Note: the PDK is modified. The flow below ran on IHP SG13G2 with a modified .lib file, in which the cells' delays, pin capacitances and power were randomly rescaled. The results are therefore not those of the original IHP SG13G2. The other PDK files (.lef, .gds, wire RC) are unchanged.

File: config.mk
export PLATFORM = ihp-sg13g2
export DESIGN_NAME = dlc_cfg_tx
export DESIGN_NICKNAME = d
export VERILOG_FILES = /design/src/rtl/dlc_pkg.sv /design/src/rtl/dlc_cfg_tick.sv /design/src/rtl/dlc_cfg_tx.sv
export SDC_FILE = /design/constraint.sdc
export NUM_CORES = 1
export LEC_CHECK = 0
export BUFFER_PORTS_ARGS = -buffer_cell sg13g2_buf_2
export CORE_UTILIZATION = 40
export CTS_CLUSTER_SIZE = 5
export DETAILED_ROUTE_END_ITERATION = 8
export LIB_FILES = /design/modified/sg13g2_stdcell_typ_1p20V_25C.lib
export SLEW_MARGIN = 20
export SYNTH_ARGS = -nofsm -noshare
export SYNTH_HDL_FRONTEND = slang
export SYNTH_SLANG_ARGS = --single-unit
File: constraint.sdc
create_clock -name clk -period 2.1 [get_ports clk]
set_clock_uncertainty 0.2 [all_clocks]
set_input_delay 0.21 -clock clk [delete_from_list [all_inputs] [get_ports clk]]
set_output_delay 0.21 -clock clk [all_outputs]
set_load 0.005 [all_outputs]
File: src/rtl/dlc_pkg.sv
// Shared definitions for the DLC trim serial path: FSM states and the trim
// frame layout used by both the transmitter and the receiver-side loader.
package dlc_pkg;

  localparam logic [1:0] ST_IDLE  = 2'd0;
  localparam logic [1:0] ST_SHIFT = 2'd1;
  localparam logic [1:0] ST_LATCH = 2'd2;

  typedef enum logic [1:0] {
    IDLE  = ST_IDLE,
    SHIFT = ST_SHIFT,
    LATCH = ST_LATCH
  } state_t;

  localparam int TRIM_W     = 4;
  localparam int TRIM_P_MSB = 7;
  localparam int TRIM_N_MSB = 3;

  function automatic logic [2*TRIM_W-1:0] pack_trim(input logic [TRIM_W-1:0] trim_p,
                                                    input logic [TRIM_W-1:0] trim_n);
    logic [2*TRIM_W-1:0] w;
    w = '0;
    w[TRIM_P_MSB -: TRIM_W] = trim_p;
    w[TRIM_N_MSB -: TRIM_W] = trim_n;
    return w;
  endfunction

endpackage

File: src/rtl/dlc_cfg_tick.sv
// Half-period timer: while enabled, tick is high for one cycle every HALF
// cycles. The count restarts on every tick and whenever clear is high.
module dlc_cfg_tick #(
  parameter int HALF = 4
) (
  input  logic clk,
  input  logic rst_n,
  input  logic en,
  input  logic clear,
  output logic tick
);

  localparam int CW = (HALF > 1) ? $clog2(HALF) : 1;

  logic [CW-1:0] cnt;

  generate
    if (HALF == 1) begin : g_every
      // Every enabled cycle is a phase boundary; the count is never looked at.
      assign tick = en;
    end else begin : g_count
      assign tick = en && (cnt == CW'(HALF - 1));
    end
  endgenerate

  always_ff @(posedge clk or negedge rst_n) begin
    if (!rst_n) begin
      cnt <= '0;
    end else if (clear || tick) begin
      cnt <= '0;
    end else if (en) begin
      cnt <= cnt + CW'(1);
    end
  end

endmodule

File: src/rtl/dlc_cfg_tx.sv
// DLC trim serial transmitter: shifts a parallel frame MSB-first on sdo with a
// divided sclk, then strobes latch for one half-period so the receiver commits.
module dlc_cfg_tx
  import dlc_pkg::*;
#(
  parameter int WIDTH = 8,
  parameter int HALF  = 4
) (
  input  logic             clk,
  input  logic             rst_n,
  input  logic             start,
  input  logic [WIDTH-1:0] data,
  output logic             busy,
  output logic             done,
  output logic             sclk,
  output logic             sdo,
  output logic             latch,
  output state_t           state_dbg
);

  localparam int BW = $clog2(WIDTH + 1);

  // Handshake: start is a request taken only in a cycle where busy is low
  // (IDLE, including the done cycle); data is captured in that same cycle and
  // a request seen while busy is high is dropped, never queued.

  state_t           state;
  logic [WIDTH-1:0] shreg;
  logic [BW-1:0]    bit_cnt;
  logic             tick;
  logic [WIDTH-1:0] shifted;

  assign shifted   = shreg << 1;
  assign state_dbg = state;

  dlc_cfg_tick #(.HALF(HALF)) u_tick (
    .clk   (clk),
    .rst_n (rst_n),
    .en    (state != IDLE),
    .clear (state == IDLE),
    .tick  (tick)
  );

  always_ff @(posedge clk or negedge rst_n) begin
    if (!rst_n) begin
      state   <= IDLE;
      shreg   <= '0;
      bit_cnt <= '0;
      busy    <= 1'b0;
      done    <= 1'b0;
      sclk    <= 1'b0;
      sdo     <= 1'b0;
      latch   <= 1'b0;
    end else begin
      done <= 1'b0;
      case (state)
        IDLE: begin
          if (start) begin
            shreg   <= data;
            sdo     <= data[WIDTH-1];
            bit_cnt <= '0;
            busy    <= 1'b1;
            sclk    <= 1'b0;
            state   <= SHIFT;
          end
        end
        SHIFT: begin
          if (tick) begin
            if (!sclk) begin
              sclk <= 1'b1;
            end else begin
              sclk <= 1'b0;
              if (bit_cnt == BW'(WIDTH - 1)) begin
                // Last bit stays on sdo through the latch window.
                bit_cnt <= '0;
                latch   <= 1'b1;
                state   <= LATCH;
              end else begin
                shreg   <= shifted;
                sdo     <= shifted[WIDTH-1];
                bit_cnt <= bit_cnt + BW'(1);
              end
            end
          end
        end
        LATCH: begin
          if (tick) begin
            latch <= 1'b0;
            busy  <= 1'b0;
            done  <= 1'b1;
            sdo   <= 1'b0;
            shreg <= '0;
            state <= IDLE;
          end
        end
        default: begin
          state <= IDLE;
          busy  <= 1'b0;
          sclk  <= 1'b0;
          sdo   <= 1'b0;
          latch <= 1'b0;
        end
      endcase
    end
  end

endmodule

File: ihp-sg13g2_excerpts/config.mk
# Some lines of ihp-sg13g2/config.mk
# A value set with ?= is a default, which the design's own settings replace.
export DONT_USE_CELLS += \
sg13g2_lgcp_1 \
sg13g2_sighold \
sg13g2_slgcp_1 \
sg13g2_dfrbp_2
export IO_PLACER_V ?= Metal2
export IO_PLACER_H ?= Metal3
export MIN_ROUTING_LAYER    ?= Metal2
export MAX_ROUTING_LAYER    ?= Metal5
File: ihp-sg13g2_excerpts/tech.lef
# Some lines of ihp-sg13g2/lef/sg13g2_tech.lef
LAYER Metal1
  TYPE ROUTING ;
  DIRECTION HORIZONTAL ;
  PITCH 0.42 ;
  WIDTH 0.16 ;
END Metal1
LAYER Metal2
  TYPE ROUTING ;
  DIRECTION VERTICAL ;
  PITCH 0.48 ;
  WIDTH 0.20 ;
END Metal2
LAYER Metal3
  TYPE ROUTING ;
  DIRECTION HORIZONTAL ;
  PITCH 0.42 ;
  WIDTH 0.20 ;
END Metal3
LAYER Metal4
  TYPE ROUTING ;
  DIRECTION VERTICAL ;
  PITCH 0.48 ;
  WIDTH 0.20 ;
END Metal4
LAYER Metal5
  TYPE ROUTING ;
  DIRECTION HORIZONTAL ;
  PITCH 0.42 ;
  WIDTH 0.20 ;
END Metal5
# Some lines of ihp-sg13g2/lef/sg13g2_stdcell.lef
SITE CoreSite
  CLASS CORE ;
  SIZE 0.48 BY 3.78 ;
END CoreSite
File: ihp-sg13g2_excerpts/setRC.tcl
# Some lines of ihp-sg13g2/setRC.tcl
# kohm/um and pF/um, for estimates until the routed wires are extracted.
set_layer_rc -layer Metal2 -resistance 2.53519E-03 -capacitance 1.69121E-04
set_layer_rc -layer Metal3 -resistance 1.54329E-03 -capacitance 1.82832E-04
set_layer_rc -layer Metal4 -resistance 6.31424E-04 -capacitance 1.66454E-04
set_layer_rc -layer Metal5 -resistance 6.84051E-04 -capacitance 8.57431E-05
set_wire_rc -signal -resistance 2.07259E-03 -capacitance 1.73072E-04
set_wire_rc -clock -resistance 2.48603E-03 -capacitance 1.44812E-04
File: ihp-sg13g2_excerpts/modified/cells.lib
/* modified .lib (not the original values) */
/* An excerpt, not the whole library; the values are the modified ones that the flow read. Cells:
   for some kinds of gate, the type with the most total area after synthesis of run 1. It also
   covers part of the worst setup path after synthesis of run 1. Some of that path's arcs have their
   delay table, with only the index points near the path's slews and loads. Of an arc's conditions,
   only those that set its delay on the path are kept. Further tables are examples, with their first
   few index points only. Other cells, attributes and tables are omitted. */
/* /design/modified/sg13g2_stdcell_typ_1p20V_25C.lib (modified) */
library (sg13g2_stdcell_typ_1p20V_25C) {
  delay_model : table_lookup;
  capacitive_load_unit (1,pf);
  leakage_power_unit : "1pW";
  time_unit : "1ns";
  voltage_unit : "1V";
  input_threshold_pct_fall : 50;
  input_threshold_pct_rise : 50;
  nom_voltage : 1.2;
  output_threshold_pct_fall : 50;
  output_threshold_pct_rise : 50;
  slew_lower_threshold_pct_fall : 20;
  slew_lower_threshold_pct_rise : 20;
  slew_upper_threshold_pct_fall : 80;
  slew_upper_threshold_pct_rise : 80;
  power_lut_template (POWER_7x7ds1) {
    variable_1 : input_transition_time;
    variable_2 : total_output_net_capacitance;
  }
  lu_table_template (TIMING_DELAY_7x7ds1) {
    variable_1 : input_net_transition;
    variable_2 : total_output_net_capacitance;
  }
  power_lut_template (passive_POWER_7x1ds1) {
    variable_1 : input_transition_time;
  }
  cell (sg13g2_a21o_1) {
    area : 12.7008;
    cell_leakage_power : 109.224;
    pin (X) {
      direction : "output";
      function : "((A1*A2)+B1)";
    }
    pin (A1) {
      direction : "input";
      capacitance : 0.00307087;
    }
    pin (A2) {
      direction : "input";
      capacitance : 0.00317229;
    }
    pin (B1) {
      direction : "input";
      capacitance : 0.00297374;
    }
  }
  cell (sg13g2_a22oi_1) {
    area : 10.8486;
    pin (Y) {
      direction : "output";
      function : "!((A1*A2)+(B1*B2))";
      timing () {
        related_pin : "A1";
        timing_sense : negative_unate;
        timing_type : combinational;
        when : "(A2 * B1)";
        cell_rise (TIMING_DELAY_7x7ds1) {
          index_1 ("0.0186, 0.0966");
          index_2 ("0.001, 0.0234");
          values ( \
            "0.0800314, 0.274614", \
            "0.121401, 0.323907" \
          );
        }
      }
    }
    pin (A1) {
      direction : "input";
      capacitance : 0.00350708;
    }
    pin (A2) {
      direction : "input";
      capacitance : 0.00349813;
    }
    pin (B1) {
      direction : "input";
      capacitance : 0.00343279;
    }
    pin (B2) {
      direction : "input";
      capacitance : 0.00340739;
    }
  }
  cell (sg13g2_and2_1) {
    area : 9.072;
    cell_leakage_power : 99.0792;
    pin (X) {
      direction : "output";
      function : "(A*B)";
    }
    pin (A) {
      direction : "input";
      capacitance : 0.0029748;
    }
    pin (B) {
      direction : "input";
      capacitance : 0.00296726;
    }
  }
  cell (sg13g2_and4_2) {
    area : 16.3296;
    pin (X) {
      direction : "output";
      function : "(A*B*C*D)";
      timing () {
        related_pin : "D";
        timing_sense : positive_unate;
        timing_type : combinational;
        cell_rise (TIMING_DELAY_7x7ds1) {
          index_1 ("0.0966, 0.174, 0.3294");
          index_2 ("0.001, 0.0468");
          values ( \
            "0.361744, 0.5445", \
            "0.401694, 0.585922", \
            "0.465211, 0.654157" \
          );
        }
      }
    }
    pin (A) {
      direction : "input";
      capacitance : 0.00277719;
    }
    pin (B) {
      direction : "input";
      capacitance : 0.00291632;
    }
    pin (C) {
      direction : "input";
      capacitance : 0.00291376;
    }
    pin (D) {
      direction : "input";
      capacitance : 0.00292161;
    }
  }
  cell (sg13g2_buf_16) {
    area : 45.36;
    cell_leakage_power : 1052.9;
    pin (X) {
      direction : "output";
      function : "A";
    }
    pin (A) {
      direction : "input";
      capacitance : 0.0151744;
    }
  }
  cell (sg13g2_buf_4) {
    area : 14.5152;
    pin (X) {
      direction : "output";
      function : "A";
      timing () {
        related_pin : "A";
        timing_sense : positive_unate;
        timing_type : combinational;
        cell_rise (TIMING_DELAY_7x7ds1) {
          index_1 ("0.0966, 0.174");
          index_2 ("0.001, 0.0936");
          values ( \
            "0.128321, 0.215864", \
            "0.161959, 0.252321" \
          );
        }
      }
    }
    pin (A) {
      direction : "input";
      capacitance : 0.00329491;
    }
  }
  cell (sg13g2_dfrbpq_1) {
    area : 48.9888;
    cell_leakage_power : 342.046;
    pin (Q) {
      direction : "output";
      function : "IQ";
      timing () {
        related_pin : "CLK";
        timing_sense : non_unate;
        timing_type : rising_edge;
        cell_rise (TIMING_DELAY_7x7ds1) {
          index_1 ("0.0186, 0.0966");
          index_2 ("0.001, 0.0234, 0.039");
          values ( \
            "0.157875, 0.223772, 0.267521", \
            "0.195822, 0.262299, 0.306165" \
          );
        }
      }
    }
    pin (CLK) {
      direction : "input";
      capacitance : 0.00321283;
      internal_power () {
        rise_power (passive_POWER_7x1ds1) {
          index_1 ("0.0186, 0.0966");
          values ( \
            "0.0086165, 0.00831519" \
          );
        }
      }
    }
    pin (D) {
      direction : "input";
      capacitance : 0.00164676;
    }
    pin (RESET_B) {
      direction : "input";
      capacitance : 0.00590053;
    }
    ff (IQ,IQN) {
      clear : "RESET_B'";
      clocked_on : "CLK";
      next_state : "D";
    }
  }
  cell (sg13g2_inv_1) {
    area : 5.4432;
    cell_leakage_power : 66.1534;
    pin (Y) {
      direction : "output";
      function : "!(A)";
      timing () {
        related_pin : "A";
        timing_sense : negative_unate;
        timing_type : combinational;
        cell_rise (TIMING_DELAY_7x7ds1) {
          index_1 ("0.0186, 0.0966, 0.174");
          index_2 ("0.001, 0.0234, 0.039");
          values ( \
            "0.0263228, 0.108668, 0.164015", \
            "0.0509868, 0.163045, 0.220598", \
            "0.0633079, 0.206118, 0.270383" \
          );
        }
      }
    }
    pin (A) {
      direction : "input";
      capacitance : 0.00344094;
    }
  }
  cell (sg13g2_mux2_1) {
    area : 18.144;
    cell_leakage_power : 177.364;
    pin (X) {
      direction : "output";
      function : "(!S*A0)+(S*A1)";
      timing () {
        related_pin : "S";
        timing_sense : negative_unate;
        timing_type : combinational;
        when : "(A0 * !A1)";
        cell_fall (TIMING_DELAY_7x7ds1) {
          index_1 ("0.0186, 0.0966, 0.174");
          index_2 ("0.001, 0.0234, 0.039");
          values ( \
            "0.213455, 0.315213, 0.370849", \
            "0.264868, 0.366515, 0.422339", \
            "0.29763, 0.399096, 0.455149" \
          );
        }
      }
      internal_power () {
        related_pin : "S";
        rise_power (POWER_7x7ds1) {
          index_1 ("0.0186, 0.0966, 0.174");
          index_2 ("0.001, 0.0234");
          values ( \
            "0.00717065, 0.00747132", \
            "0.00709849, 0.00738392", \
            "0.00707384, 0.00730334" \
          );
        }
      }
    }
    pin (A0) {
      direction : "input";
      capacitance : 0.00269713;
    }
    pin (A1) {
      direction : "input";
      capacitance : 0.00279807;
    }
    pin (S) {
      direction : "input";
      capacitance : 0.0048988;
    }
  }
  cell (sg13g2_nand3_1) {
    area : 9.072;
    cell_leakage_power : 59.2857;
    pin (Y) {
      direction : "output";
      function : "!(A*B*C)";
      timing () {
        related_pin : "A";
        timing_sense : negative_unate;
        timing_type : combinational;
        cell_rise (TIMING_DELAY_7x7ds1) {
          index_1 ("0.0186, 0.0966");
          index_2 ("0.001, 0.0234");
          values ( \
            "0.0407336, 0.142126", \
            "0.0783778, 0.210465" \
          );
        }
      }
    }
    pin (A) {
      direction : "input";
      capacitance : 0.00339813;
    }
    pin (B) {
      direction : "input";
      capacitance : 0.0035512;
    }
    pin (C) {
      direction : "input";
      capacitance : 0.00351542;
    }
  }
  cell (sg13g2_nor2_1) {
    area : 7.2576;
    cell_leakage_power : 91.2159;
    pin (Y) {
      direction : "output";
      function : "!(A+B)";
      timing () {
        related_pin : "A";
        timing_sense : negative_unate;
        timing_type : combinational;
        cell_rise (TIMING_DELAY_7x7ds1) {
          index_1 ("0.0186, 0.0966, 0.174");
          index_2 ("0.001, 0.0234");
          values ( \
            "0.0465622, 0.191938", \
            "0.0728278, 0.226484", \
            "0.0870995, 0.256628" \
          );
        }
      }
    }
    pin (A) {
      direction : "input";
      capacitance : 0.0031319;
    }
    pin (B) {
      direction : "input";
      capacitance : 0.00300663;
    }
  }
  cell (sg13g2_o21ai_1) {
    area : 9.072;
    cell_leakage_power : 146.902;
    pin (Y) {
      direction : "output";
      function : "!((A1+A2)*B1)";
      timing () {
        related_pin : "A1";
        timing_sense : negative_unate;
        timing_type : combinational;
        cell_rise (TIMING_DELAY_7x7ds1) {
          index_1 ("0.0186, 0.0966, 0.174");
          index_2 ("0.001, 0.0234, 0.039");
          values ( \
            "0.0741941, 0.248226, 0.367392", \
            "0.105837, 0.284196, 0.403676", \
            "0.126411, 0.314979, 0.434897" \
          );
        }
      }
      internal_power () {
        related_pin : "B1";
        rise_power (POWER_7x7ds1) {
          index_1 ("0.0186, 0.0966");
          index_2 ("0.001, 0.0234");
          values ( \
            "0.00167436, 0.0021821", \
            "0.00152273, 0.00194875" \
          );
        }
      }
    }
    pin (A1) {
      direction : "input";
      capacitance : 0.00414701;
    }
    pin (A2) {
      direction : "input";
      capacitance : 0.00410894;
    }
    pin (B1) {
      direction : "input";
      capacitance : 0.00394784;
    }
  }
  cell (sg13g2_xnor2_1) {
    area : 14.5152;
    cell_leakage_power : 194.767;
    pin (Y) {
      direction : "output";
      function : "!(A^B)";
      timing () {
        related_pin : "A";
        timing_sense : non_unate;
        timing_type : combinational;
        cell_rise (TIMING_DELAY_7x7ds1) {
          index_1 ("0.0186, 0.0966, 0.174");
          index_2 ("0.001, 0.0234, 0.039");
          values ( \
            "0.097913, 0.335547, 0.497425", \
            "0.147488, 0.393449, 0.555982", \
            "0.178285, 0.443461, 0.607397" \
          );
        }
      }
    }
    pin (A) {
      direction : "input";
      capacitance : 0.00713967;
    }
    pin (B) {
      direction : "input";
      capacitance : 0.00646215;
    }
  }
}
(results with the modified .lib)
-- Cells and area after synthesis of run 1, for the excerpt's cell types
- cells by type (cell type ; number ; total area (um2)):
    dfrbpq_1 ; 20 ; 979.8
    o21ai_1 ; 19 ; 172.4
    mux2_1 ; 6 ; 108.9
    nand3_1 ; 11 ; 99.8
    a21o_1 ; 4 ; 50.8
    nor2_1 ; 7 ; 50.8
    buf_16 ; 1 ; 45.4
    and2_1 ; 4 ; 36.3
    inv_1 ; 6 ; 32.7
    buf_4 ; 2 ; 29.0
    a22oi_1 ; 2 ; 21.7
    and4_2 ; 1 ; 16.3
    xnor2_1 ; 1 ; 14.5
    types not in the excerpt (15) ; 31 ; 313.9
    all cells ; 115 ; 1972.2

-- Cell delays on the worst setup path before layout of run 1
OpenSTA, ideal clock, no wires.
- kind: register to register
- clock arrival at the launching flip-flop: 0.0000 ns
- arcs (cell type ; pins ; edge in and out ; input slew (ns) ; output load (pF) ; cell delay (ns) ; output arrival (ns)):
    dfrbpq_1 ; CLK -> Q ; rise -> rise ; 0.0000 ; 0.0238 ; 0.2156 ; 0.2156
    and4_2 ; D -> X ; rise -> rise ; 0.1056 ; 0.0145 ; 0.4204 ; 0.6360
    a21oi_2 ; B1 -> Y ; rise -> fall ; 0.1198 ; 0.0102 ; 0.0889 ; 0.7250
    a22oi_1 ; A1 -> Y ; fall -> rise ; 0.0824 ; 0.0034 ; 0.1357 ; 0.8607
    buf_4 ; A -> X ; rise -> rise ; 0.1089 ; 0.0340 ; 0.1650 ; 1.0257
    mux2_1 ; S -> X ; rise -> fall ; 0.0609 ; 0.0017 ; 0.2443 ; 1.2700
- arrival: 1.2700 ns
- data required time: 1.7702 ns
- slack: 0.5002 ns

(results with the modified .lib)
==> impl_results.md, run 1 <==
* Layout area overhead at 9.843%
* Fmax at 537.0 MHz
* Crit path depth at 5
* Synth Cell Area at 0.001972 mm2
* Unique masters post-synth at 28
* Class of the most critical setup path: register to register
* Ports at 18
* GRT busiest layer: Metal2
* Num Clock Sinks at 20
* Metal4 Use GR at 0%
* Number of global-route vias before repair at 975
* Fin Setup TNS at 0 ns
* Nets@finish at 154
* CTS tree: done
* Max Cap Viol at 0
* Full die area at 0.01107 mm2
* Reg clk slew, reported paths at 0.05 ns
* Final Hold Fails at 0
* Critical path arrival at 1.76 ns
* Total core area at 0.004736 mm2
* Compound-Gate Fraction of Synth Area at 16.19%
* Drt pass-1 iters at 4
* Final cycle utilization of the critical path at 88.68%
* Worst-path fanout max at 7
* Power per Cell Area at 521.4 mW/mm2
* Tap cells at 0
* Clock Tree Buf Depth at 2
* GR Layer Usage Metal2 at 12.31%
* Simple-gate area share of the yosys netlist at 19.14%
* Antenna violations before repair at 0
* Port bufs at 17
* DR vias/cell at 6.440
* Clock Root Buffer: buf_4
* Max-fanout violation count at 0
* Metal3 usage at 7.715%
* Leak pwr at 0.1292 uW
* Xor/xnor share of the synthesized area at 1.472%
* # resized after CTS at 0
* CP Capture Type: register
* Synth Area per Inst at 17.15 um2
* Min cycle time layout at 1.862 ns
* Top cells by area, synth: dfrbpq_1 (50%), o21ai_1 (8.7%), mux2_1 (5.5%)
* Register-to-Register Path Depth at 5
* Data required time at the worst endpoint at 2.00 ns
* Power Total at 1130 uW
* Main combinational cell family by area after synthesis: simple AND/OR/NAND/NOR gates
* Initial Utilization at 41.65%
* Seq cells post-synth at 20
* RSZ-0062 raised after global routing: false
* Ordered list of cells on the worst path: and4_2, a21oi_2, a22oi_1, buf_1, mux2_1
* Largest net degree at the start of global routing at 9
* Placement row count at 18
* Setup crit start kind: register
* Crit-path leading delay family: simple AND/OR/NAND/NOR gates
* Relative slew slack at 86.33%
* WL final at 3325 um
* Sequential area share after synthesis at 49.68%
* CP max stage cell: and4_2
* Top FF cell, synth: dfrbpq_1
* Final RePlAce weighted congestion at 0.4898
* IR drop worst, VDD at 2455 uV
* Number of warnings issued by yosys at 1
* Worst slew pin tran at 0.3428 ns
* GRT Overall Usage at 4.865%
* Status: finished, final reports clean
* DP HPWL at 2552 um
* Vias at 908
* WL per Instance at 23.58 um
* H-tree Lvls at 2
* Die height at 105.2 um
* Slowest stage delay, CP at 0.45 ns
* First-pass GRT wire length at 5652 um
* Mux contribution to synthesized area at 5.520%
* Antenna cell count at 0
* Area leader, netlist: dfrbpq_1
* Skew-Pair Late Insertion Delay at 0.22 ns
* Die width at 105.2 um
* Slew Limit Fails at 0
* Share of cells above drive strength 1 at 19.15%
* Cell count after synthesis at 115
* Syn nets at 126
* DRC Markers at 0
* CTS Buf Count at 5
* DRT antenna net count at 0
* Post-synth top area share at 49.68%
* GRT overflow at 0
* Starting DRC count in detailed routing at 45
* Hold WC Path Type: primary input to asynchronous set/reset pin
* Buf/Inv on CP at 1
* Finish-stage setup viols at 0
[registers in the layout, indices dropped and copies added, names as in the netlist]
signal,cells
sdo,1
u_tick.cnt,2
bit_cnt,4
latch,1
busy,1
state_dbg,2
sclk,1
shreg,7
done,1
[routing by layer]
layer	routed length [um]	share of wire [%]
Metal2	1713	52
Metal3	1499	45
Metal4	111	3.3
Metal5	0	0
[cells by family (layout without fill, tap and decap cells)]
family / after synthesis / after routing
AO/OA/AOI/OAI: 32 / 32
XOR/XNOR: 2 / 2
buffers and inverters: 13 / 39
flip-flops: 20 / 20
multiplexers: 6 / 6
AND/OR/NAND/NOR: 42 / 42
[synthesized netlist by cell type (2+ instances only)]
master	n
nand2_1	8
o21ai_1	19
a22oi_1	2
a21o_1	4
nor2_1	7
mux2_1	6
a21oi_2	2
and2_1	4
nand2b_1	4
dfrbpq_1	20
nand3_1	11
nor4_1	2
inv_1	6
a21oi_1	5
buf_4	2
[cell usage in the layout (no fill, tap or decap)]
master          n
a21o_1          4
a21oi_1         5
a21oi_2         2
a22oi_1         2
and2_1          4
and3_1          1
and4_2          1
buf_1           9
buf_2          17
buf_4           5
dfrbpq_1       20
dlygate4sd3_1   1
inv_1           6
inv_4           1
mux2_1          6
nand2_1         8
nand2b_1        4
nand3_1        11
nand3b_1        1
nand4_1         1
nor2_1          7
nor2b_2         1
nor3_1          1
nor4_1          2
o21ai_1        19
xnor2_1         1
xor2_1          1
[area by class of cell]
class                           count  area [um2]
Sequential cell                    20       979.8
Multi-Input combinational cell     82       834.6
Timing Repair Buffer               27       235.9
Fill cell                         289        2569
Inverter                            7       43.55
Clock buffer                        5       72.58
[report_power, final]
part | internal (uW) | switching (uW)
clock | 75.3 | 89.0
combinational | 167 | 165
sequential | 548 | 84.9
total | 790 | 339
[per-stage QoR]
step / hold slack [ns] / std cells / utilization (%) / setup WS [ns] / area (um2)
after floorplan: 0.1080 / 115 / - / 0.5002 / 1972
after global placement: 0.1363 / 135 / 43.87 / 0.2736 / 2077
after global routing: 0.01010 / 141 / 45.75 / 0.1214 / 2166
final: 0.02151 / 141 / 45.75 / 0.2377 / 2166
after CTS: 0.003904 / 140 / 45.40 / 0.2443 / 2150
after detailed placement: 0.1393 / 135 / 43.87 / 0.2623 / 2077
[path summary, 6_finish.rpt]
| check | start | to | slack (ns) |
|---|---|---|---|
| max | u_tick.cnt[1] | shreg[2] | 0.24 |
| min | rst_n | shreg[1] | 0.02 |
| max reg2reg | u_tick.cnt[1] | shreg[2] | 0.24 |
| min reg2reg | bit_cnt[2] | bit_cnt[2] | 0.16 |
| max in group asynchronous | rst_n | bit_cnt[2] | 1.30 |
| min in group clk | start | state_dbg[0] | 0.05 |
[timing repair]
item / CTS / global route
endpoints found under the setup margin: 0 / 0
hold buffers: 0 / 1
setup buffers: 0 / 0
hold endpoints to repair: 0 / 1
Note: power is estimated with default switching activity, not from simulation.
==> run 2, diff against run 1 <==
--- a/config.mk
+++ b/config.mk
@@ -13,4 +13,5 @@
 export SLEW_MARGIN = 20
 export SYNTH_ARGS = -nofsm -noshare
 export SYNTH_HDL_FRONTEND = slang
+export SYNTH_HIERARCHICAL = 1
 export SYNTH_SLANG_ARGS = --single-unit
(results with the modified .lib)
==> run 2 against run 1 <==
  * Register-to-register slack worse by 0.10 ns
  * Final cell count grew 5.7%
  * Fmax down 5.2%
  * Highest routed layer unchanged
==> impl_results.md, run 2 <==
* DRC Markers at 0 (unchanged)
* Most frequent cells in the layout: dfrbpq_1 (19), buf_2 (18), buf_1 (16), mux2_1 (14), inv_1 (10)
* GRT overflow at 0 (unchanged)
* Sequential area share after synthesis at 48.74% (-0.94 points)
* CTS tree: done
* First-pass GRT wire length at 5572 um (-1.4%)
* Total core area at 0.004801 mm2 (+1.4%)
* Skew-Pair Late Insertion Delay at 0.22 ns (about the same)
* Syn nets at 126 (unchanged)
* Slowest stage delay, CP at 0.23 ns (-0.22 ns)
* Area leader, netlist: dfrbpq_1
* Full die area at 0.01121 mm2 (+1.3%)
* Seq cells post-synth at 20 (unchanged)
* Most common cell in the netlist: dfrbpq_1
* Ordered list of cells on the worst path: nor2_2, inv_2, and2_2, and2_2, and2_1, buf_2, nand2_1, mux2_1, a22oi_1, inv_1
* Regs by FF count: shreg x7, bit_cnt x4
* Unique masters post-synth at 26 (-7.1%)
* Layout area overhead at 14.53%
* Hold_buf cts at 0 (unchanged)
* Synth Area per Inst at 17.48 um2 (+1.9%)
* Finish-stage setup viols at 0 (unchanged)
* Nets@finish at 159 (+3.2%)
* Class of the most critical setup path: register to register
* Hold WC Path Type: primary input to asynchronous set/reset pin
* Max Cap Viol at 0 (unchanged)
* Commonest non-fill, non-tap cell in the layout: dfrbpq_1
* CP Capture Type: register
* WL per Instance at 22.28 um (-5.5%)
* H-tree Lvls at 2 (unchanged)
* Starting DRC count in detailed routing at 69 (+53%)
* Antenna cell count at 0 (unchanged)
* Register-to-Register Path Depth at 10 (+5)
* Setup crit start kind: register
* Min cycle time layout at 1.963 ns (+0.1011 ns)
* Tap cells at 0 (unchanged)
* Status: finished, final reports clean
* Internal power at 957.0 uW (+21%)
* DRT antenna net count at 0 (unchanged)
* Drt pass-1 iters at 4 (unchanged)
* Reg clk slew, reported paths at 0.05 ns (about the same)
* Ports at 18 (unchanged)
* Data required time at the worst endpoint at 2.00 ns (about the same)
* Synth Cell Area at 0.002010 mm2 (+1.9%)
* Critical path arrival at 1.86 ns (+0.10 ns)
* Initial Utilization at 41.87% (+0.23 points)
* RR Endpoint: bit_cnt[2]
* Largest net degree at the start of global routing at 9 (unchanged)
* Number of flip-flops under the largest register name at 7 (unchanged)
* Die width at 105.9 um (+0.64%)
* Vias at 860 (-5.3%)
* Most flop-heavy register: shreg
* Die height at 105.9 um (+0.64%)
* Top cells by area, synth: dfrbpq_1 (49%), mux2_1 (13%), a22oi_1 (4.3%)
* R2R Path Start: state_dbg[0]
* Post-synth top area share at 48.74% (-0.94 points)
* Power per Cell Area at 600.8 mW/mm2 (+15%)
* Reg2reg setup slack at 0.14 ns (-0.10 ns)
* DP HPWL at 2577 um (+0.97%)
* IR drop worst, VDD at 4971 uV (+100%)
* Number of global-route vias before repair at 928 (-4.8%)
* Max-fanout violation count at 0 (unchanged)
* Clk pwr share at 12.9% (-1.7 points)
* Most instantiated cells after synthesis: dfrbpq_1 (20), mux2_1 (14), inv_1 (11)
* Slew Limit Fails at 0 (unchanged)
* RSZ-0062 raised after global routing: false
* Power share of the combinational group at 41.4% (+12 points)
* Share of cells above drive strength 1 at 22.82% (+3.7 points)
* Worst-path fanout max at 6 (-1)
* Placement row count at 18 (unchanged)
* Final Hold Fails at 0 (unchanged)
* CTS Buf Count at 5 (unchanged)
* Relative slew slack at 87.92% (+1.6 points)
* Worst slew pin tran at 0.3030 ns (-0.03987 ns)
* Fmax at 509.3 MHz (-5.2%)
* Number of warnings issued by yosys at 4 (+3)
* Power Total at 1383 uW (+22%)
* Place WS at 0.07394 ns (-0.1883 ns)
* Final RePlAce weighted congestion at 0.4737 (-3.3%)
* Clock Tree Buf Depth at 2 (unchanged)
* Num Clock Sinks at 20 (unchanged)
* WL final at 3320 um (-0.15%)
* Clock Root Buffer: buf_4
* Port bufs at 17 (unchanged)
* CP max stage cell: and2_2
* Final cycle utilization of the critical path at 93.50% (+4.8 points)
* DR vias/cell at 5.772 (-10%)
* NetSw at 426.1 uW (+26%)
* CP dominant cell by count: and2_2
* Leak pwr at 0.1268 uW (-1.9%)
* Top FF cell, synth: dfrbpq_1
* Switching share of power at 30.81% (+0.80 points)
* Seq pwr share at 45.6% (-11 points)
* Cell count after synthesis at 115 (unchanged)
* Crit-path leading delay family: simple AND/OR/NAND/NOR gates
* Setup ws final at 0.1366 ns (-0.1011 ns)
* Buf/Inv on CP at 3 (+2)
* GRT Overall Usage at 4.654% (-0.21 points)
* Antenna violations before repair at 0 (unchanged)
run 2: cell count changes after synthesis, sizes merged, moves of 2 or more:
cell,change
a22oi,+6
o21ai,-13
nand2,-2
nor2,+3
mux2,+8
inv,+4
nand3,-8
nor2b,+3
run 2: power by group through the flow:
stage | Clock, uW | Combinational (uW) | Sequential [uW]
5_1_grt | 196 | 641 | 645
4_1_cts | 183 | 549 | 633
3_3_place_gp | 0 | 532 | 632
2_1_floorplan | 0 | 458 | 623
6_report | 179 | 573 | 631
3_5_place_dp | 0 | 548 | 638
run 2: layer usage:
layer   part of all wire (%)  vias up  wire length (um)  GRT usage, %
Metal5                     0        -                 0             0
Metal3                    45        2              1510         7.550
Metal1                     -      474                 -             -
Metal4                 0.090        0                 3             0
Metal2                    54      384              1807         11.53
run 2: repair_timing:
item | 4_1_cts | 5_1_grt
endpoints found under the setup margin | 0 | 9
gates resized for setup | 0 | 1
setup buffers | 0 | 1
hold endpoints to repair | 0 | 0
run 2: cell families (layout without fill, tap and decap cells):
logic type | Yosys count | after routing | share of synthesized area, %
simple gates | 38 | 38 | 17.51
compound gates | 24 | 24 | 12.08
flops | 20 | 20 | 48.74
buf+inv | 17 | 51 | 7.582
mux | 14 | 14 | 12.64
xor+xnor | 2 | 2 | 1.444
run 2: worst max path at each step:
stage            startpoint          to  slack [ns]  cells past startpoint
6_report       state_dbg[0]  bit_cnt[2]        0.14                     10
5_1_grt        state_dbg[0]  bit_cnt[1]        0.01                     10
4_1_cts        state_dbg[0]    shreg[6]        0.05                      9
3_5_place_dp   state_dbg[0]    shreg[6]        0.07                      9
3_3_place_gp   state_dbg[0]    shreg[1]        0.11                      9
2_1_floorplan  state_dbg[1]    shreg[1]       -0.31                     12
run 2: cell type report:
class                           count  area (um2)
Sequential cell                    20       981.6
Multi-Input combinational cell     78       883.6
Inverter                           11       61.69
Fill cell                         288        2498
Clock buffer                        8       94.35
Timing Repair Buffer               32       281.2
run 2: stage by stage:
step	instances	TNS (ns)	hold slack [ns]	utilization [%]	instance area, um2
after floorplan	115	-2.073	0.07718	-	2065
after global placement	140	0	0.1074	45.46	2183
after detailed placement	140	0	0.1108	45.46	2183
after CTS	148	0	0.02425	47.43	2277
after global routing	149	0	0.02274	47.96	2302
final	149	0	0.02823	47.96	2302
